### config.mk
export PLATFORM = asap7
export DESIGN_NAME = fifo_sync_ctrl
export DESIGN_NICKNAME = d
export VERILOG_FILES = /design/src/rtl/fifo_sync_ctrl.sv
export SDC_FILE = /design/constraint.sdc
export NUM_CORES = 1
export LEC_CHECK = 0
export BUFFER_PORTS_ARGS = -buffer_cell BUFx2_ASAP7_75t_R
export CAP_MARGIN = 0
export CORE_UTILIZATION = 45
export CORNER = TC
export DETAILED_ROUTE_END_ITERATION = 10
export SETUP_SLACK_MARGIN = 20.0
export SYNTH_ARGS = -nofsm -noshare
export SYNTH_HDL_FRONTEND = slang
export SYNTH_SLANG_ARGS = --single-unit
### constraint.sdc
# times in ps, capacitances in fF
create_clock -name clk -period 370 [get_ports clk]
set_clock_uncertainty 20 [all_clocks]
set_input_delay 18.5 -clock clk [delete_from_list [all_inputs] [get_ports clk]]
set_output_delay 18.5 -clock clk [all_outputs]
set_load 10 [all_outputs]
### src/rtl/fifo_sync_ctrl.sv
// rtl/fifo_sync_ctrl.sv - single-clock FIFO with FWFT option, occupancy count,
// programmable almost thresholds, synchronous flush and sticky error flags.
module fifo_sync_ctrl #(
  parameter int DEPTH     = 8,
  parameter int WIDTH     = 8,
  parameter bit FWFT      = 1'b0,
  parameter int AF_THRESH = DEPTH - 2,
  parameter int AE_THRESH = 1
) (
  input  logic                   clk,
  input  logic                   rst_n,
  input  logic                   wen,
  input  logic                   ren,
  input  logic                   flush,
  input  logic                   err_clr,
  input  logic [WIDTH-1:0]       data_in,
  output logic [WIDTH-1:0]       data_out,
  output logic                   data_valid,
  output logic                   full,
  output logic                   empty,
  output logic                   almost_full,
  output logic                   almost_empty,
  output logic [$clog2(DEPTH):0] count,
  output logic                   overflow,
  output logic                   underflow
);

  localparam int AW = $clog2(DEPTH);
  localparam logic [AW:0] L_ONE = (AW+1)'(1);
  localparam logic [AW:0] L_AF  = (AW+1)'(AF_THRESH);
  localparam logic [AW:0] L_AE  = (AW+1)'(AE_THRESH);

  logic [WIDTH-1:0] r_mem [DEPTH];
  logic [AW:0]      r_wptr;
  logic [AW:0]      r_rptr;
  logic [AW:0]      r_count;
  logic             r_overflow;
  logic             r_underflow;

  logic w_full;
  logic w_empty;
  logic w_wr_ok;
  logic w_rd_ok;
  logic w_wr_rej;
  logic w_rd_rej;

  // Extra pointer MSB separates "same slot, full" from "same slot, empty".
  assign w_full   = (r_wptr[AW] != r_rptr[AW]) && (r_wptr[AW-1:0] == r_rptr[AW-1:0]);
  assign w_empty  = (r_wptr == r_rptr);
  assign w_wr_ok  = wen & ~w_full  & ~flush;
  assign w_rd_ok  = ren & ~w_empty & ~flush;
  assign w_wr_rej = wen &  w_full  & ~flush;
  assign w_rd_rej = ren &  w_empty & ~flush;

  always_ff @(posedge clk or negedge rst_n) begin
    if (!rst_n) begin
      r_wptr  <= '0;
      r_rptr  <= '0;
      r_count <= '0;
    end else if (flush) begin
      r_wptr  <= '0;
      r_rptr  <= '0;
      r_count <= '0;
    end else begin
      if (w_wr_ok) r_wptr <= r_wptr + L_ONE;
      if (w_rd_ok) r_rptr <= r_rptr + L_ONE;
      case ({w_wr_ok, w_rd_ok})
        2'b10:   r_count <= r_count + L_ONE;
        2'b01:   r_count <= r_count - L_ONE;
        default: r_count <= r_count;
      endcase
    end
  end

  always_ff @(posedge clk) begin
    if (w_wr_ok) r_mem[r_wptr[AW-1:0]] <= data_in;
  end

  // A new error event in the same cycle as err_clr keeps the flag set.
  always_ff @(posedge clk or negedge rst_n) begin
    if (!rst_n) begin
      r_overflow  <= 1'b0;
      r_underflow <= 1'b0;
    end else begin
      r_overflow  <= w_wr_rej | (r_overflow  & ~err_clr);
      r_underflow <= w_rd_rej | (r_underflow & ~err_clr);
    end
  end

  generate
    if (FWFT) begin : g_fwft
      assign data_out   = w_empty ? '0 : r_mem[r_rptr[AW-1:0]];
      assign data_valid = ~w_empty;
    end else begin : g_std
      logic [WIDTH-1:0] r_data_out;
      logic             r_data_valid;

      always_ff @(posedge clk or negedge rst_n) begin
        if (!rst_n) begin
          r_data_out   <= '0;
          r_data_valid <= 1'b0;
        end else begin
          r_data_valid <= w_rd_ok;
          if (w_rd_ok) r_data_out <= r_mem[r_rptr[AW-1:0]];
        end
      end

      assign data_out   = r_data_out;
      assign data_valid = r_data_valid;
    end
  endgenerate

  assign full         = w_full;
  assign empty        = w_empty;
  assign count        = r_count;
  assign almost_full  = (r_count >= L_AF);
  assign almost_empty = (r_count <= L_AE);
  assign overflow     = r_overflow;
  assign underflow    = r_underflow;

endmodule

==> results.md, run 1 <==
- Status: complete, no violations
- Sink Count: 87
- Synth Flop Type: DFFHQNx1
- Clock-pin slew on the worst setup and hold paths: 28 ps
- Arrival time of the worst setup path: 372 ps
- Site Rows: 43
- Most common cell after layout, fill and taps aside: NAND2x1
- Max clock buf depth: 2
- Number of global-route vias before repair: 3931
- Final-stage net count: 586
- Vias: 4321
- Chip height: 13.9 µm
- Via-to-Cell Ratio: 6.52
- Max Cap Violations: 0
- Critical-path top delay cell: DFFASRHQNx1
- Clock Tree Root: BUFx4
- Min Tclk post-route: 345 ps
- Post-DR wirelength/cell: 1.81 µm
- Critical path launch point type: flip-flop
- Htree depth: 3
- DIE WIDTH: 13.9 µm
- Setup WS post-layout: 24.6 ps
- Most frequent cells in the layout: 101 x NAND2x1, 71 x BUFx2, 64 x OA21x2, 64 x DFFHQNx1, 58 x INVx1
- Fmax: 2890 MHz
- Maximum number of pins on one net before global-route repair: 69
- CP peak stage delay: 73 ps
- Delay-heaviest family, CP: simple AND/OR/NAND/NOR gates
- Gr ovfl total: 0
- Required time of the critical path: 397 ps
- Clk Latency, worst-skew pair: 65 ps
- Final setup violation count: 0
- Worst vdd ir: 0.00458 V
- Hold Crit Class: input pin to flip-flop
- Fin. max-slew vios: 0
- Tot GR Track Use: 7.75%
- Mapped Area: 63.3 µm²
- Register area share after synthesis: 43.2%
- Core footprint: 137 µm²
- Relative slew slack: 53.1%
- Fill count: 748
- Largest fanout on the critical path: 7
- Crit path kind: flip-flop to flip-flop
- Worst Setup End Kind: flip-flop
- GP Congestion: 0.536
- Overall routed net length: 1.20 mm
- DRT M2 WL: 539 µm
- Slew @ Worst Pin: 150 ps
- Starting Density: 46.1%
- Area growth, synth to finish: 15.3%
- PwrDens: 11500 nW/µm²
- I/O pin total: 33
- Fraction of registers with async set or reset after synthesis: 26.4%
- HPWL Detailed: 785 µm
- N_diodes: 0
- Unique masters post-synth: 32
- Setup TNS: 0 ps
- Iteration count of the initial detailed-routing pass: 3
- M3 WL: 573 µm
- M4 WL: 67 µm
- Die area: 192 µm²
- Flops & latches, synth: 87
- Share of cells above drive strength 1: 39.2%
- Leak pwr: 64.2 nW
- Synthesized area per cell: 0.132 µm²
- Tcrit/Tclk final: 93.4%
- Antenna Nets Post-Route: 0
- RSZ-0062 raised after global routing: true
- Gate count of the mapped netlist: 481
- TritonCTS clock tree: built
- First-pass GRT wire length: 1.90 mm
- I/O Buffers: 32
- Hold Vio Cnt, Final: 0
- Dpl ws: 20.5 ps
- Crit-path cells: XNOR2x2 -> OR4x2 -> NAND3x2 -> BUFx3 -> AND4x1 -> AO21x1 -> AO221x1
- Synth Warn #: 1
- CTS Buf Count: 9
- Top layer in use: M5
- Number of remaining DRC errors: 0
- DR iter-0 viols: 79
- Worst path bufs/invs: 1
==> what timing repair did <==
| item | 4_1_cts | 5_1_grt |
|---|---|---|
| endpoints found under the hold margin | 103 | 5 |
| pin swaps | 1 | 2 |
| cloned | 0 | 1 |
| resized for setup | 0 | 2 |
| endpoints found under the setup margin | 1 | 60 |
| setup buffers | 0 | 7 |
| hold buffers | 36 | 1 |
==> final cells by class <==
class                           count  area, µm²  area share, %
Timing Repair Buffer               94       7.51           10.3
Sequential cell                    87       27.4           37.5
Multi-Input combinational cell    297       30.0           41.1
Clock buffer                       13       1.44           1.98
Tap cell                           86       2.51           3.44
Clock inverter                      3      0.510          0.699
Tie cell                           23       1.01           1.38
Inverter                           60       2.67           3.66
==> layer usage <==
layer | vias up | GRT usage, %
M1 | 1742 | -
M2 | 2427 | 18.7
M3 | 133 | 14.9
M4 | 19 | 2.01
M5 | 0 | 2.31
M6 | 0 | 0
M7 | - | 0
==> Yosys cell counts (6+ instances only) <==
library cell	instances	share of area, %
INVx1	58	4.0
AND2x2	6	0.83
BUFx3	12	1.7
DFFASRHQNx1	23	14
BUFx6f	9	2.1
AND3x1	15	2.1
BUFx2	15	1.7
OR4x1	9	1.5
OA21x2	64	10
OAI21x1	7	1.3
OA211x2	32	5.9
NAND2x1	101	14
DFFHQNx1	64	29
AO21x1	18	2.5
OR3x1	21	2.9
==> where the power goes <==
group          total (mW)  switching, mW  leakage [nW]  internal (mW)
registers           0.364         0.0331          17.6          0.331
clock network       0.172         0.0980          2.13         0.0744
logic               0.301          0.169          44.6          0.132
==> worst paths after layout <==
path,startpoint,to,slack [ps],depth (start not counted)
setup reg to reg,r_rptr[3],count[2],25,7
max in group asynchronous,rst_n,data_out[4],297,5
min in group asynchronous,rst_n,overflow,6,5
hold / removal,data_in[6],r_mem[5][6],3,4
setup / recovery,r_rptr[3],count[2],25,7
hold reg to reg,r_mem[2][6],r_mem[2][6],45,2
==> through the flow <==
| step | util (%) | hold slack [ps] | power [mW] | cells | cell area [µm²] |
|---|---|---|---|---|---|
| 3_3_place_gp | 49.1 | 17.2 | 0.664 | 602 | 67.4 |
| 3_5_place_dp | 49.1 | 17.6 | 0.665 | 602 | 67.4 |
| 5_1_grt | 53.2 | 0.526 | 0.862 | 663 | 73.0 |
| 2_1_floorplan | - | -22.7 | 0.621 | 503 | 64.3 |
| 4_1_cts | 52.4 | 0.178 | 0.837 | 654 | 72.0 |
| 6_report | 53.2 | 2.60 | 0.837 | 663 | 73.0 |
==> state kept, by name, summed over array words and instances, names as in the netlist <==
name	count
underflow	1
data_valid	1
count	4
r_rptr	4
r_mem	64
r_wptr	4
data_out	8
overflow	1
==> logic make-up after synthesis <==
logic type	count (synthesis)	synth area share, %
AO/OA/AOI/OAI	128	21.3
XOR/XNOR	8	2.10
buffers and inverters	97	9.83
flip-flops	87	43.2
other	1	0.0691
AND/OR/NAND/NOR	160	23.4
==> worst register-to-register path, delay by kind of cell, from the launching register on <==
family                 cells  stage delay [ps]
AND/OR/NAND/NOR            3              126
flip-flops                 1               73
buffers and inverters      1               27
XOR/XNOR                   1               42
AO/OA/AOI/OAI              2               41
No activity file was read; power rests on OpenSTA's default activity.
==> run 2, diff against run 1 <==
--- a/config.mk
+++ b/config.mk
@@ -5,11 +5,13 @@
 export SDC_FILE = /design/constraint.sdc
 export NUM_CORES = 1
 export LEC_CHECK = 0
+export ABC_AREA = 1
 export BUFFER_PORTS_ARGS = -buffer_cell BUFx2_ASAP7_75t_R
 export CAP_MARGIN = 0
 export CORE_UTILIZATION = 45
 export CORNER = TC
 export DETAILED_ROUTE_END_ITERATION = 10
+export PLACE_DENSITY_LB_ADDON = 0.25
 export SETUP_SLACK_MARGIN = 20.0
 export SYNTH_ARGS = -nofsm -noshare
 export SYNTH_HDL_FRONTEND = slang
==> run 2 against run 1 <==
Area after synthesis up 2.6%. Highest routed layer unchanged. Flip-flop and latch count unchanged. Setup slack improved by 8.6 ps.
==> results.md, run 2 <==
- Xor and xnor area share after synthesis: 3.28% (+1.2 points)
- Die area: 196 µm² (+2.2%)
- Share of cells above drive strength 1: 27.4% (-12 points)
- RSZ-0062 raised after global routing: false
- CP peak stage delay: 81 ps (+7 ps)
- Critical path launch point type: flip-flop
- Flops & latches, synth: 87 (unchanged)
- FF-to-FF path depth: 7 (unchanged)
- Crit path kind: flip-flop to flip-flop
- Number of remaining DRC errors: 0 (unchanged)
- Top-count cell post-synth: AO21x1
- Relative slew slack: 68.3% (+15 points)
- Register area share after synthesis: 42.1% (-1.1 points)
- Number of global-route vias before repair: 3891 (-1.0%)
- Fraction of registers with async set or reset after synthesis: 26.4% (unchanged)
- Area leader, netlist: DFFHQNx1
- Arrival time of the worst setup path: 370 ps (-3 ps)
- Hold Vio Cnt, Final: 0 (unchanged)
- Worst Setup End Kind: flip-flop
- Fmax: 2970 MHz (+2.5%)
- TritonCTS clock tree: built
- Clock Tree Root: BUFx4
- Maximum number of pins on one net before global-route repair: 36 (-48%)
- Setup WS post-layout: 33.1 ps (+8.58 ps)
- Delay-heaviest family, CP: simple AND/OR/NAND/NOR gates
- Htree depth: 3 (unchanged)
- Synth Flop Type: DFFHQNx1
- Critical-path top delay cell: DFFASRHQNx1
- Min Tclk post-route: 337 ps (-8.58 ps)
- Max reg flops: 64 (unchanged)
- I/O pin total: 33 (unchanged)
- M3 Use GR: 15.3% (+0.37 points)
- Placed inst area: 68.5 µm² (+1.7%)
- Mapped Area: 65.0 µm² (+2.6%)
- M2 Use GR: 18.5% (-0.22 points)
- Max clock buf depth: 2 (unchanged)
- Worst vdd ir: 0.00314 V (-31%)
- Clock-pin slew on the worst setup and hold paths: 25 ps (-2 ps)
- Chip height: 14.0 µm (+1.1%)
- Vias: 4237 (-1.9%)
- Core footprint: 142 µm² (+3.7%)
- Fin. max-slew vios: 0 (unchanged)
- Largest family of logic cells by synthesized area: compound AO/OA/AOI/OAI gates
- Setup TNS: 0 ps (unchanged)
- Reg-to-reg slack, setup: 33 ps (+9 ps)
- Final-stage net count: 568 (-3.1%)
- Leak pwr: 63.2 nW (-1.6%)
- Hold Crit Class: input pin to asynchronous set/reset pin
- Most frequent cells in the layout: 86 x AO21x1, 71 x BUFx2, 64 x OAI21x1, 64 x DFFHQNx1, 60 x NAND2x1
- Crit Reg-Reg Endpoint: r_mem[0][5]
- First-pass GRT wire length: 1.93 mm (+1.5%)
- Worst path bufs/invs: 0 (-1)
- Status: complete, no violations
- DR iter-0 viols: 94 (+19%)
- Slew @ Worst Pin: 101 ps (-48.9 ps)
- Synth Warn #: 1 (unchanged)
- Post-DR wirelength/cell: 1.83 µm (+1.2%)
- Iteration count of the initial detailed-routing pass: 2 (-1)
- Sink Count: 87 (unchanged)
- Antenna Nets Post-Route: 0 (unchanged)
- CTS Buf Count: 9 (unchanged)
- Overall routed net length: 1.19 mm (-1.2%)
- DIE WIDTH: 14.0 µm (+1.1%)
- Gate count of the mapped netlist: 465 (-3.3%)
- Fin area: 73.9 µm² (+1.3%)
- Post-synth top cells: 86 x AO21x1, 64 x DFFHQNx1, 64 x OAI21x1, 60 x NAND2x1, 32 x INVx1
- Crit-path cells: XOR2x1 -> NOR3x2 -> AOI21x1 -> NAND2x2 -> NOR2x2 -> NAND2x1 -> OA21x2
- Dpl ws: 28.7 ps (+8.26 ps)
- Tot GR Track Use: 7.82% (+0.068 points)
- Largest fanout on the critical path: 16 (+9)
- Complex-gate fraction of the synthesized area: 29.3% (+8.0 points)
- Tcrit/Tclk final: 91.0% (-2.3 points)
- N_diodes: 0 (unchanged)
- Clk Latency, worst-skew pair: 66 ps (about the same)
- PwrDens: 12200 nW/µm² (+6.1%)
- Synth top area share: 28.7% (-0.75 points)
- FF-to-FF Start: r_rptr[2]
- Max Cap Violations: 0 (unchanged)
- Starting Density: 45.6% (-0.50 points)
- HPWL Detailed: 856 µm (+9.1%)
- Most Crowded Layer GR: M2
- Post-synthesis simple-gate area fraction: 17.5% (-5.9 points)
- Adder and majority cell fraction of the synthesized area: 0% (unchanged)
- Site Rows: 44 (+2.3%)
- Via-to-Cell Ratio: 6.55 (+0.48%)
- GP Congestion: 0.534 (-0.26%)
- Most common cell after layout, fill and taps aside: AO21x1
- Gr ovfl total: 0 (unchanged)
- Main area contributors after synthesis: DFFHQNx1 29%, DFFASRHQNx1 13%, AO21x1 12%
- Final setup violation count: 0 (unchanged)
- M4 global-route usage: 1.91% (-0.10 points)
- Required time of the critical path: 403 ps (+6 ps)
- Unique masters post-synth: 30 (-6.3%)
- Area growth, synth to finish: 13.8%
- Synthesized area per cell: 0.140 µm² (+6.1%)
- I/O Buffers: 32 (unchanged)
[run 2: layout make-up]
| cell class | instances | area [µm²] |
|---|---|---|
| tap | 88 | 2.57 |
| clock inverter | 2 | 0.160 |
| sequential | 87 | 27.4 |
| timing repair buffer | 88 | 7.12 |
| multi-input combinational | 310 | 32.5 |
| tie | 23 | 1.01 |
| inverter | 35 | 1.62 |
| clock buffer | 14 | 1.52 |
| fill | 771 | 68.5 |
[run 2: worst reg2reg max path: cells and delay by family (launching register included)]
| kind | cells | stage delay, ps |
|---|---|---|
| AND/OR/NAND/NOR | 4 | 136 |
| flip-flops | 1 | 81 |
| AO/OA/AOI/OAI | 2 | 50 |
| XOR/XNOR | 1 | 39 |
[run 2: kinds of logic after synthesis]
logic type	Yosys count
compound gates	186
xor+xnor	13
buf+inv	67
flops	87
other cells	1
simple gates	111
[run 2: worst max-delay path by stage]
stage,start,to,slack (ps),cells past startpoint
floorplan,r_wptr[0],r_mem[2][6],47,9
global placement,r_rptr[2],r_mem[4][5],33,7
detailed placement,r_rptr[1],count[2],29,8
CTS,r_rptr[2],r_mem[6][5],24,8
global route,r_rptr[2],r_mem[0][5],20,7
finish,r_rptr[2],r_mem[0][5],33,7
[run 2: what timing repair did]
item / CTS / global route
hold buffers: 34 / 2
endpoints found under the setup margin: 0 / 12
setup buffers: 0 / 8
resized for setup: 0 / 1
endpoints found under the hold margin: 102 / 3
[run 2: power by group]
group,internal [mW],switching (mW)
logic,0.127,0.210
registers,0.353,0.0433
clock network,0.0743,0.0911
total,0.555,0.344
[run 2: metrics by stage]
| stage | hold slack, ps | cells | power [mW] | util, % |
|---|---|---|---|---|
| 6_report | 6.37 | 647 | 0.899 | 51.9 |
| 5_1_grt | 4.42 | 647 | 0.930 | 51.9 |
| 4_1_cts | 0.615 | 637 | 0.903 | 51.0 |
| 3_3_place_gp | 18.0 | 587 | 0.736 | 48.1 |
| 3_5_place_dp | 18.3 | 587 | 0.739 | 48.1 |
| 2_1_floorplan | -22.7 | 487 | 0.690 | - |
[run 2: metal layers]
layer | vias up | routed length (µm)
M2 | 2367 | 495
M7 | - | 0
M1 | 1683 | -
M6 | 0 | 0
M3 | 161 | 593
M5 | 0 | 24
M4 | 26 | 74
==> run 3, diff against run 2 <==
--- a/config.mk
+++ b/config.mk
@@ -11,7 +11,7 @@
 export CORE_UTILIZATION = 45
 export CORNER = TC
 export DETAILED_ROUTE_END_ITERATION = 10
-export PLACE_DENSITY_LB_ADDON = 0.25
+export PLACE_DENSITY = 0.61
 export SETUP_SLACK_MARGIN = 20.0
 export SYNTH_ARGS = -nofsm -noshare
 export SYNTH_HDL_FRONTEND = slang
==> run 3 against run 2 <==
Die area unchanged. Register-to-register slack worse by 6 ps. Sequential share of layout area down 0.67 points. Flip-flop and latch count unchanged. Fmax down 1.8%. Via count up 0.31%. Clock-buffer cell count up 1. Total power up 4.2%. Critical path depth unchanged. Combinational power up 2%. Final area up 1.9%. Highest routed layer unchanged.
==> results.md, run 3 (synthesis results as in run 2) <==
- Status: complete, no violations
- Relative slew slack: 61.8% (-6.6 points)
- Final setup violation count: 0 (unchanged)
- PwrDens: 12400 nW/µm² (+2.3%)
- Flop pwr share: 42.0% (-2.1 points)
- Antenna Nets Post-Route: 0 (unchanged)
- Crit-path cells: BUFx10 -> INVx2 -> AO21x1 -> AO21x1 -> AO21x1 -> AO21x1 -> OAI21x1
- Critical path launch point type: flip-flop
- CP peak stage delay: 71 ps (-10 ps)
- RSZ-0062 raised after global routing: false
- Site Rows: 44 (unchanged)
- Max reg flops: 64 (unchanged)
- Post-DR wirelength/cell: 1.81 µm (-1.5%)
- HPWL Detailed: 828 µm (-3.3%)
- Critical-path top delay cell: DFFASRHQNx1
- Delay-heaviest family, CP: compound AO/OA/AOI/OAI gates
- DIE WIDTH: 14.0 µm (unchanged)
- GP Congestion: 0.538 (+0.71%)
- Hold path startpoint: err_clr
- Tot GR Track Use: 7.74% (-0.084 points)
- Final Power: 0.937 mW (+4.2%)
- Htree depth: 3 (unchanged)
- Worst path bufs/invs: 2 (+2)
- Most used cell, CP: AO21x1
- Area of the multi-input gates: 32.6 µm² (+0.18%)
- Final-stage net count: 574 (+1.1%)
- Chip height: 14.0 µm (unchanged)
- Max Cap Violations: 0 (unchanged)
- Worst Setup End Kind: flip-flop
- Fmax: 2920 MHz (-1.8%)
- Clock Tree Root: BUFx4
- Gate power share: 36.7% (-0.8 points)
- Most frequent cells in the layout: 86 x AO21x1, 64 x OAI21x1, 64 x BUFx2, 64 x DFFHQNx1, 59 x NAND2x1
- Switching share of power: 37.3% (-1.0 points)
- Core footprint: 142 µm² (unchanged)
- Share of cells above drive strength 1: 28.3% (+0.95 points)
- Most common cell after layout, fill and taps aside: AO21x1
- Clk Latency, worst-skew pair: 65 ps (about the same)
- Clock-pin slew on the worst setup and hold paths: 28 ps (+2 ps)
- I/O pin total: 33 (unchanged)
- First-pass GRT wire length: 1.91 mm (-0.88%)
- N_diodes: 0 (unchanged)
- Setup TNS: 0 ps (unchanged)
- Gr ovfl total: 0 (unchanged)
- Fill count: 766 (-0.65%)
- Number of remaining DRC errors: 0 (unchanged)
- Overall routed net length: 1.18 mm (-0.59%)
- Crit path kind: flip-flop to flip-flop
- Utilization after layout: 52.9% (+0.96 points)
- Iteration count of the initial detailed-routing pass: 2 (unchanged)
- CTS Buf Count: 9 (unchanged)
- Internal: 0.588 mW (+5.9%)
- Worst vdd ir: 0.00283 V (-10%)
- Vias: 4250 (+0.31%)
- Reg area: 27.4 µm² (unchanged)
- DR iter-0 viols: 97 (+3.2%)
- Number of global-route vias before repair: 3888 (-0.077%)
- Hold Vio Cnt, Final: 0 (unchanged)
- Arrival time of the worst setup path: 370 ps (about the same)
- Largest fanout on the critical path: 36 (+20)
- Placed Cells: 585 (-0.34%)
- Sink Count: 87 (unchanged)
- Critical Path Start: r_rptr[0]
- Sw Pwr: 0.349 mW (+1.5%)
- Slew @ Worst Pin: 122 ps (+21.0 ps)
- Non-Filler Instances: 653 (+0.93%)
- Max clock buf depth: 2 (unchanged)
- Tcrit/Tclk final: 92.7% (+1.6 points)
- Leak pwr: 66.6 nW (+5.3%)
- Starting Density: 45.6% (unchanged)
- Required time of the critical path: 397 ps (-6 ps)
- Area growth, synth to finish: 15.9%
- Die area: 196 µm² (unchanged)
- TritonCTS clock tree: built
- Min Tclk post-route: 343 ps (+6.10 ps)
- Fin. max-slew vios: 0 (unchanged)
- I/O Buffers: 32 (unchanged)
- Clock Power Share: 21.3% (+2.9 points)
- FF-to-FF Start: r_rptr[0]
- Via-to-Cell Ratio: 6.51 (-0.61%)
- Maximum number of pins on one net before global-route repair: 37 (+2.8%)
- Hold Crit Class: input pin to flip-flop
run 3: cell types whose count changed in the layout (fill, tap and decap cells not counted), sizes merged:
cell,previous run,this run
BUF,102,109
INV,37,36
run 3: power by group through the flow:
stage / registers, mW / logic [mW] / clock network [mW]
after floorplan: 0.399 / 0.291 / 0
after global placement: 0.404 / 0.334 / 0
after detailed placement: 0.405 / 0.335 / 0
after CTS: 0.394 / 0.341 / 0.202
after global routing: 0.397 / 0.359 / 0.211
final: 0.393 / 0.344 / 0.200
run 3: tightest hold or removal path: stages:
cell    delay, ps
BUFx2          13
BUFx2          15
BUFx2          16
INVx1           6
BUFx2          17
AO32x1         19
run 3: repair_timing:
action	in CTS	in global routing
setup buffers	0	21
resized for setup	0	3
hold buffers	31	0
setup endpoints to repair	0	59
hold endpoints to repair	101	0
run 3: final cells by class:
type                    count  share of cell area, %
repair buffers             94                   10.7
clock buffers              15                   2.69
multi-input cells         310                   43.3
tie cells                  23                   1.34
well taps                  88                   3.41
inverters                  35                   2.13
flip-flops and latches     87                   36.4
clock inverters             1                 0.0968
run 3: worst paths after layout:
| path | depth (start not counted) | endpoint | slack, ps |
|---|---|---|---|
| max | 7 | data_out[5] | 27 |
| min | 6 | underflow | 3 |
| max reg2reg | 7 | data_out[5] | 27 |
| min reg2reg | 1 | r_mem[3][2] | 31 |
| max in group asynchronous | 5 | data_out[0] | 295 |
| min in group asynchronous | 5 | overflow | 5 |
run 3: metrics by stage:
step / instance area, µm² / setup WS (ps) / hold WS, ps
finish: 75.3 / 27.0 / 2.85
global route: 75.3 / 19.9 / 1.26
CTS: 72.7 / 21.5 / 1.29
detailed placement: 68.4 / 18.5 / 18.1
global placement: 68.4 / 21.8 / 18.3
floorplan: 65.9 / 46.5 / -22.7
run 3: layer usage:
layer | up-vias | wire length (µm) | track usage (%)
M7 | - | 0 | 0
M6 | 0 | 0 | 0
M5 | 0 | 22 | 2.25
M4 | 22 | 78 | 1.83
M3 | 156 | 574 | 15.0
M2 | 2376 | 504 | 18.6
M1 | 1696 | - | -
